[config.mk]
export PLATFORM = ihp-sg13g2
export DESIGN_NAME = minhour_cnt_flat
export DESIGN_NICKNAME = d
export VERILOG_FILES = /design/src/rtl/minhour_cnt_if.sv /design/src/rtl/minhour_cnt.sv /design/src/flat_wrapper.sv
export SDC_FILE = /design/constraint.sdc
export NUM_CORES = 1
export LEC_CHECK = 0
export BUFFER_PORTS_ARGS = -buffer_cell sg13g2_buf_4
export CORE_MARGIN = 35
export CORE_UTILIZATION = 57
export CTS_BUF_LIST = sg13g2_buf_16
export CTS_CLUSTER_SIZE = 5
export DETAILED_ROUTE_END_ITERATION = 8
export MAX_ROUTING_LAYER = Metal4
export PLACE_DENSITY = 0.81
export SYNTH_ARGS = -nofsm -noshare
export SYNTH_HDL_FRONTEND = slang
export SYNTH_SLANG_ARGS = --single-unit
[constraint.sdc]
create_clock -name CLK -period 1.55 [get_ports CLK]
set_input_delay 0.155 -clock CLK [delete_from_list [all_inputs] [get_ports CLK]]
set_output_delay 0.155 -clock CLK [all_outputs]
set_load 0.01 [all_outputs]
[src/rtl/minhour_cnt_if.sv]
// Signal bundle between the minute/hour stage and its neighbours: seconds
// carry, blink tick and buttons in; BCD digits, set-mode status and day carry out.
interface minhour_cnt_if;
  logic       EN;
  logic       TICK;
  logic       MODE_BTN;
  logic       UP_BTN;
  logic [2:0] MH;
  logic [3:0] ML;
  logic [1:0] HH;
  logic [3:0] HL;
  logic       SEC_CLR;
  logic [1:0] SETMODE;
  logic       HVIS;
  logic       MVIS;
  logic       CA;

  // Upstream / stimulus side: drives carry, tick and buttons.
  modport master (
    output EN, TICK, MODE_BTN, UP_BTN,
    input  MH, ML, HH, HL, SEC_CLR, SETMODE, HVIS, MVIS, CA
  );

  // Counter side.
  modport slave (
    input  EN, TICK, MODE_BTN, UP_BTN,
    output MH, ML, HH, HL, SEC_CLR, SETMODE, HVIS, MVIS, CA
  );
endinterface

[src/rtl/minhour_cnt.sv]
// Minute/hour stage of the 24-hour clock: BCD minutes and hours driven by the
// seconds carry, plus the time-set UI (MODE/UP buttons, UP auto-repeat,
// digit blink and a clear strobe back to the seconds counter).
module minhour_cnt #(
  parameter logic [15:0] RPT_DELAY  = 16'd500,
  parameter logic [15:0] RPT_PERIOD = 16'd100
) (
  input logic         CLK,
  input logic         RST,
  minhour_cnt_if.slave bus
);

  typedef enum logic [1:0] {
    RUN      = 2'b00,
    SET_HOUR = 2'b01,
    SET_MIN  = 2'b10
  } state_t;

  state_t      state, state_nxt;
  logic        sec_clr;
  logic        blink;
  logic [6:0]  mins;      // {tens, units}
  logic [5:0]  hrs;       // {tens, units}
  logic        mode_prev, up_prev;
  logic [15:0] hold_cnt, hold_inc;
  logic        mode_evt, up_rise, rpt_evt, up_evt;

  // Minutes +1 in BCD, 59 wraps to 00.
  function automatic logic [6:0] min_inc(input logic [6:0] m);
    if (m[3:0] == 4'd9) begin
      if (m[6:4] == 3'd5) return 7'h00;
      return {m[6:4] + 3'd1, 4'd0};
    end
    return {m[6:4], m[3:0] + 4'd1};
  endfunction

  // Hours +1 in BCD, 23 wraps to 00.
  function automatic logic [5:0] hour_inc(input logic [5:0] h);
    if (h == 6'h23) return 6'h00;
    if (h[3:0] == 4'd9) return {h[5:4] + 2'd1, 4'd0};
    return {h[5:4], h[3:0] + 4'd1};
  endfunction

  assign mode_evt = bus.MODE_BTN & ~mode_prev;
  assign up_rise  = bus.UP_BTN & ~up_prev;
  assign hold_inc = (hold_cnt == 16'hFFFF) ? hold_cnt : hold_cnt + 16'd1;
  assign rpt_evt  = bus.UP_BTN & ~up_rise & (hold_inc == RPT_DELAY);
  assign up_evt   = up_rise | rpt_evt;

  // Button edge history and UP hold counter for auto-repeat.
  always_ff @(posedge CLK) begin
    // NOTE: reset is sampled on the clock edge, and every register here is
    // assigned non-blocking so all state updates see pre-edge values.
    if (!RST) begin
      mode_prev <= 1'b1;
      up_prev   <= 1'b1;
      hold_cnt  <= 16'd0;
    end else begin
      mode_prev <= bus.MODE_BTN;
      up_prev   <= bus.UP_BTN;
      if (!bus.UP_BTN || up_rise) hold_cnt <= 16'd0;
      else if (rpt_evt)           hold_cnt <= RPT_DELAY - RPT_PERIOD;
      else                        hold_cnt <= hold_inc;
    end
  end

  // Next set-mode state: MODE steps RUN -> SET_HOUR -> SET_MIN -> RUN.
  always_comb begin
    // NOTE: default first so every path assigns state_nxt and no latch forms.
    state_nxt = state;
    if (mode_evt) begin
      unique case (state)
        RUN:      state_nxt = SET_HOUR;
        SET_HOUR: state_nxt = SET_MIN;
        default:  state_nxt = RUN;
      endcase
    end
  end

  // Set-mode FSM with registered status, blink and the time digits.
  always_ff @(posedge CLK) begin
    if (!RST) begin
      state   <= RUN;
      sec_clr <= 1'b0;
      blink   <= 1'b1;
      mins    <= 7'h00;
      hrs     <= 6'h00;
    end else begin
      state   <= state_nxt;
      sec_clr <= (state_nxt != RUN);

      // Digits stay lit in RUN, on any mode change and right after an edit.
      if (state == RUN || state_nxt != state || up_evt) blink <= 1'b1;
      else if (bus.TICK)                                 blink <= ~blink;

      // A MODE event in the same cycle swallows the UP event.
      unique case (state)
        RUN: begin
          if (bus.EN) begin
            mins <= min_inc(mins);
            if (mins == 7'h59) hrs <= hour_inc(hrs);
          end
        end
        SET_HOUR: if (up_evt && !mode_evt) hrs  <= hour_inc(hrs);
        SET_MIN:  if (up_evt && !mode_evt) mins <= min_inc(mins);
        default: ;
      endcase
    end
  end

  assign bus.MH      = mins[6:4];
  assign bus.ML      = mins[3:0];
  assign bus.HH      = hrs[5:4];
  assign bus.HL      = hrs[3:0];
  assign bus.SEC_CLR = sec_clr;
  assign bus.SETMODE = state;
  assign bus.HVIS    = ~((state == SET_HOUR) & ~blink);
  assign bus.MVIS    = ~((state == SET_MIN) & ~blink);
  assign bus.CA      = (state == RUN) & bus.EN & (hrs == 6'h23) & (mins == 7'h59);

endmodule

[src/flat_wrapper.sv]
// flat-port wrapper written by rule: the top's interface ports become plain ports
module minhour_cnt_flat 
#(
  parameter logic [15:0] RPT_DELAY  = 16'd500,
  parameter logic [15:0] RPT_PERIOD = 16'd100
)
  (CLK, RST, bus_EN, bus_TICK, bus_MODE_BTN, bus_UP_BTN, bus_MH, bus_ML, bus_HH, bus_HL, bus_SEC_CLR, bus_SETMODE, bus_HVIS, bus_MVIS, bus_CA);
  minhour_cnt_if bus_i ();
  input logic CLK;
  input logic RST;
  input wire logic [$bits(bus_i.EN)-1:0] bus_EN;
  input wire logic [$bits(bus_i.TICK)-1:0] bus_TICK;
  input wire logic [$bits(bus_i.MODE_BTN)-1:0] bus_MODE_BTN;
  input wire logic [$bits(bus_i.UP_BTN)-1:0] bus_UP_BTN;
  output wire logic [$bits(bus_i.MH)-1:0] bus_MH;
  output wire logic [$bits(bus_i.ML)-1:0] bus_ML;
  output wire logic [$bits(bus_i.HH)-1:0] bus_HH;
  output wire logic [$bits(bus_i.HL)-1:0] bus_HL;
  output wire logic [$bits(bus_i.SEC_CLR)-1:0] bus_SEC_CLR;
  output wire logic [$bits(bus_i.SETMODE)-1:0] bus_SETMODE;
  output wire logic [$bits(bus_i.HVIS)-1:0] bus_HVIS;
  output wire logic [$bits(bus_i.MVIS)-1:0] bus_MVIS;
  output wire logic [$bits(bus_i.CA)-1:0] bus_CA;
  assign bus_i.EN = bus_EN;
  assign bus_i.TICK = bus_TICK;
  assign bus_i.MODE_BTN = bus_MODE_BTN;
  assign bus_i.UP_BTN = bus_UP_BTN;
  assign bus_MH = bus_i.MH;
  assign bus_ML = bus_i.ML;
  assign bus_HH = bus_i.HH;
  assign bus_HL = bus_i.HL;
  assign bus_SEC_CLR = bus_i.SEC_CLR;
  assign bus_SETMODE = bus_i.SETMODE;
  assign bus_HVIS = bus_i.HVIS;
  assign bus_MVIS = bus_i.MVIS;
  assign bus_CA = bus_i.CA;
  minhour_cnt #(.RPT_DELAY(RPT_DELAY), .RPT_PERIOD(RPT_PERIOD)) u_core (.CLK(CLK), .RST(RST), .bus(bus_i));
endmodule
==> results of run 1 <==
## cell type report
class	count	area, um^2
tie	35	254.0
multi-input combinational	151	1564
clock inverter	5	27.22
timing repair buffer	36	439.1
fill	206	1038
sequential	35	1715
inverter	13	70.76
clock buffer	9	408.2
## where the power goes
part	internal (uW)	switching, uW
logic	42.0	50.9
clock network	851	314
registers	1240	12.1
total	2130	377
## sequential cells by signal (all words and copies together) (netlist names)
signal	cells
u_core.mins	7
u_core.hold_cnt	16
u_core.hrs	6
u_core.bus.SEC_CLR	1
u_core.up_prev	1
u_core.bus.SETMODE	2
u_core.blink	1
u_core.mode_prev	1
## layer usage
layer   part of all wire (%)  vias up  GRT usage (%)
Metal1                     -      856              -
Metal4                   2.4        0              0
Metal2                    59      691          10.76
Metal5                     0        -              -
Metal3                    38       33          5.493
## what timing repair did
item	CTS	global route
setup buffers	0	4
endpoints found under the setup margin	0	14
resized for setup	0	2
## cells in the final DEF, fill, tap and decap left out
| cell | instances |
|---|---|
| dfrbpq_1 | 35 |
| tiehi | 35 |
| buf_4 | 24 |
| a21oi_1 | 23 |
| nand2_1 | 18 |
| inv_1 | 18 |
| nor2_1 | 15 |
| and2_1 | 10 |
| buf_1 | 10 |
| nor3_1 | 9 |
| mux2_1 | 9 |
| xnor2_1 | 9 |
| buf_16 | 9 |
| nand2b_1 | 7 |
| nand3_1 | 7 |
| nand4_1 | 7 |
| nor2b_1 | 6 |
| o21ai_1 | 5 |
| xor2_1 | 5 |
| a21o_1 | 4 |
| nor4_1 | 3 |
| and3_1 | 3 |
| or2_1 | 2 |
| nand3b_1 | 2 |
| nor4_2 | 2 |
| a21oi_2 | 2 |
| buf_2 | 2 |
| and4_1 | 1 |
| or2_2 | 1 |
| a22oi_1 | 1 |
## worst paths after layout
kind                       startpoint        endpoint  slack, ps  cells past startpoint
hold / removal             bus_UP_BTN  u_core.up_prev        170                      2
hold reg to reg         u_core.hrs[4]   u_core.hrs[4]        330                      2
setup / recovery  u_core.hold_cnt[12]  u_core.mins[1]         90                      6
setup reg to reg  u_core.hold_cnt[12]  u_core.mins[1]         90                      6
## kinds of logic after synthesis
family | count (synthesis) | share of synthesized area, %
other cells | 1 | 0.2146
compound gates | 35 | 9.870
simple gates | 93 | 25.21
mux | 9 | 4.828
flops | 35 | 50.70
xor+xnor | 14 | 6.009
buf+inv | 17 | 3.165
## worst max-delay path: stages (launching register included)
cell and delay (ps):
dfrbpq_1 220, nor4_1 210, and4_1 250, nand4_1 220, a21oi_2 180, mux2_1 190, and2_1 70
## per-stage QoR
stage	std cells	power [uW]	area [um^2]
after floorplan	238	1312	3629
after global placement	266	1350	3999
after detailed placement	266	1351	3999
after CTS	280	2524	4434
after global routing	284	2568	4478
final	284	2511	4478
==> results.ini, run 1 <==
[place]
place_ws_ps=114.7
gp_congestion=0.5978
numPortBuffers=24
hpwl_um=4610

[clocking]
cts_tree=done
clock-sinks=35
cts_made_buffers=9
max-clock-path-buffers=2
clock_latency_ps=160
root_buffer=buf_16
path_clk_slew_ps=20
h-tree-depth=3
hold_buffers=0

[logic_synthesis]
synth.avg_cell_area_um2=16.58
synthTopCellsByArea=dfrbpq_1, a21oi_1, mux2_1, nand2_1, xnor2_1
ys_seq_area_share_pct=50.70
synth_top_cell_area_share_pct=50.70
ys_seq_elements=35
ys_top_cells_by_count=dfrbpq_1, a21oi_1, nand2_1
synth.most_common_cell=dfrbpq_1
synthCells=204
synth_area_leader_cell=dfrbpq_1
ys.flop_type=dfrbpq_1
ys_warn_count=1
synthDistinctLibCells=27
syn_area_um2=3382

[routing]
metal2_length_um=3627
metal4_length_um=149
wire_per_inst_um=21.59
num_vias=1580
metal3_length_um=2353
via_per_inst=5.563
drtIter0Drc=122
drcViolationCount=0
drt-total-wl_um=6131
antenna_left=0
drt-pass1-iter-count=4

[grt]
grt_usage_pct=5.424
grt_pass1_vias=1601
grt_overflow=0
grt_pass1_wl_um=9856
antenna_found_initial=0
grt_max_degree=9

[sta]
rsz0062_at_grt=no
drv_fanout=0
setup_viol=0
max-slew-margin-rel_pct=82.33
fin_skew_ps=1.915
final-hold-violation-count=0
finalSetupTns_ps=0
fmax_ghz=0.6864
slew_viol_final=0
whs_ps=165.9
post-route-period-util_pct=93.99
timing.final.ws_setup_ps=93.14
post-route-min-period_ps=1457
worstMarginPinSlew_ps=443.0

[outcome]
run_status=finished clean

[layout]
n_antenna_cell=0
drive_gt1_share_pct=14.08
syn2layout_area_growth_pct=32.40
nNetsFinal=287
utilization_pct=81.18

[floorplanning]
dieHeight_um=147.0
core-area_um2=5516
start_util_pct=61.32
fp.dieArea_um2=21620
die_w_um=147.0
pin_count=25
rows=19
tapCellCount=0

[flow_run]
maxCapViolations=0

[pwr]
cellPowerDensity_nw_per_um2=560.8
p_leak_uw=0.09863
peakVddDrop_v=0.006762

[worst_setup_path]
startpoint_type=flip-flop
path_max_fanout=6
crit_type=flip-flop to flip-flop
required_ps=1590
end_kind=flip-flop
critPathArrivalTime_ps=1500

[worst_hold_path]
hold_class=input port to flip-flop

Power figures use the tool's default switching activity.
==> run 2, diff against run 1 <==
--- a/config.mk
+++ b/config.mk
@@ -5,14 +5,15 @@
 export SDC_FILE = /design/constraint.sdc
 export NUM_CORES = 1
 export LEC_CHECK = 0
+export ABC_CLOCK_PERIOD_IN_PS = 1550
 export BUFFER_PORTS_ARGS = -buffer_cell sg13g2_buf_4
 export CORE_MARGIN = 35
-export CORE_UTILIZATION = 57
+export CORE_UTILIZATION = 55
 export CTS_BUF_LIST = sg13g2_buf_16
 export CTS_CLUSTER_SIZE = 5
 export DETAILED_ROUTE_END_ITERATION = 8
 export MAX_ROUTING_LAYER = Metal4
-export PLACE_DENSITY = 0.81
+export PLACE_DENSITY = 0.78
 export SYNTH_ARGS = -nofsm -noshare
 export SYNTH_HDL_FRONTEND = slang
 export SYNTH_SLANG_ARGS = --single-unit
==> run 2 against run 1 <==
  * Sequential power about the same
  * Clock-buffer cell count unchanged
  * Cell area down 0.32%
  * Maximum frequency down 0.28%
  * Critical path type unchanged
  * Highest routed layer unchanged
==> results.ini, run 2 (synthesis results as in run 1) <==
[worst_setup_path]
path_max_fanout=6
reg2reg_depth=6
r2r-start=u_core.hold_cnt[12]
startpoint_type=flip-flop
worstSetupEndpoint=u_core.mins[5]
end_kind=flip-flop
reg2reg_to=u_core.mins[5]
critPathArrivalTime_ps=1500
crit_type=flip-flop to flip-flop
crit_path_start=u_core.hold_cnt[12]
required_ps=1590
ff2ff_setup_slack_ps=90

[place]
place_inst=267
gp_congestion=0.6172
numPortBuffers=24
place_ws_ps=82.11
hpwl_um=4632

[clocking]
cts_tree=done
cts_made_buffers=9
max-clock-path-buffers=2
path_clk_slew_ps=20
root_buffer=buf_16
clock_latency_ps=160
h-tree-depth=3
clock-sinks=35
hold_buffers=0

[routing]
wire_per_inst_um=21.10
antenna_left=0
via_per_inst=5.435
num_vias=1538
drtIter0Drc=58
metal3_length_um=2307
drcViolationCount=0
metal4_length_um=161
drt-total-wl_um=5971
drt-pass1-iter-count=4
metal2_length_um=3501

[pwr]
power.total_uw=2512
cellPowerDensity_nw_per_um2=562.7
peakVddDrop_v=0.003635
p_leak_uw=0.1209

[worst_hold_path]
hold_class=input port to flip-flop

[layout]
largest_reg_flops=16
n_antenna_cell=0
stdcell_count=283
nNetsFinal=286
syn2layout_area_growth_pct=31.97
layout_common_cells=dfrbpq_1, tiehi, a21oi_1, buf_4
utilization_pct=75.46
reg_top3=u_core.hold_cnt x16, u_core.mins x7, u_core.hrs x6
fillCellCount=265
drive_gt1_share_pct=13.43
largest_register=u_core.hold_cnt

[grt]
grt_pass1_vias=1533
grt_usage_pct=5.249
grt_overflow=0
grt_max_degree=9
antenna_found_initial=0
grt_pass1_wl_um=9475

[outcome]
run_status=finished clean

[sta]
timing.final.ws_setup_ps=89.01
post-route-min-period_ps=1461
drv_fanout=0
worstMarginPinSlew_ps=437.5
finalSetupTns_ps=0
setup_viol=0
rsz0062_at_grt=no
fin_skew_ps=3.059
final-hold-violation-count=0
max-slew-margin-rel_pct=82.55
post-route-period-util_pct=94.26
slew_viol_final=0
fmax_ghz=0.6845

[flow_run]
maxCapViolations=0

[floorplanning]
rows=20
pin_count=25
dieHeight_um=148.4
core-area_um2=5915
fp.dieArea_um2=22030
die_w_um=148.4
start_util_pct=57.18
tapCellCount=0

## run 2: changes by cell type in the layout (fill, tap and decap cells not counted), sizes merged
cell / before / now
buf: 45 / 44
## run 2: per-layer routing
layer	vias to the layer above	part of all wire [%]	global-route usage, %
Metal5	-	0	-
Metal3	29	39	5.236
Metal4	0	2.7	0
Metal1	843	-	-
Metal2	666	59	10.52
## run 2: where the power goes
group	internal, uW	switching (uW)
Clock	851	316
Combinational	41.8	49.5
Sequential	1240	11.4
## run 2: worst max-delay path: stages, from the launching register on
cell and delay (ps):
dfrbpq_1 220, nor4_1 190, and4_1 250, nand4_1 210
a21oi_1 190, nand2_1 130, mux2_1 150
## run 2: timing repair
item                       CTS  global route
setup buffers                0             2
resized for setup            0             1
setup endpoints to repair    0             3
## run 2: worst min path at each step
stage	startpoint	end	slack, ps	depth (start not counted)
final	bus_MODE_BTN	u_core.mode_prev	160	2
after CTS	bus_MODE_BTN	u_core.mode_prev	160	2
after global routing	bus_MODE_BTN	u_core.mode_prev	160	2
after global placement	u_core.hold_cnt[0]	u_core.hold_cnt[0]	320	1
after floorplan	bus_MODE_BTN	u_core.mode_prev	250	1
after detailed placement	bus_MODE_BTN	u_core.mode_prev	330	2
## run 2: cell type report
class                   count  area, um^2  area share (%)
tie cells                  35       254.0           5.691
flip-flops and latches     35        1715           38.41
multi-input cells         151        1559           34.92
clock inverters             5       27.22          0.6098
repair buffers             35       430.0           9.634
inverters                  13       70.76           1.585
clock buffers               9       408.2           9.146
## run 2: metrics by stage
step	hold WS, ps	area [um^2]
CTS	157.6	4442
global route	162.2	4463
floorplan	251.8	3629
finish	162.7	4463
detailed placement	328.0	4006
global placement	317.4	4006
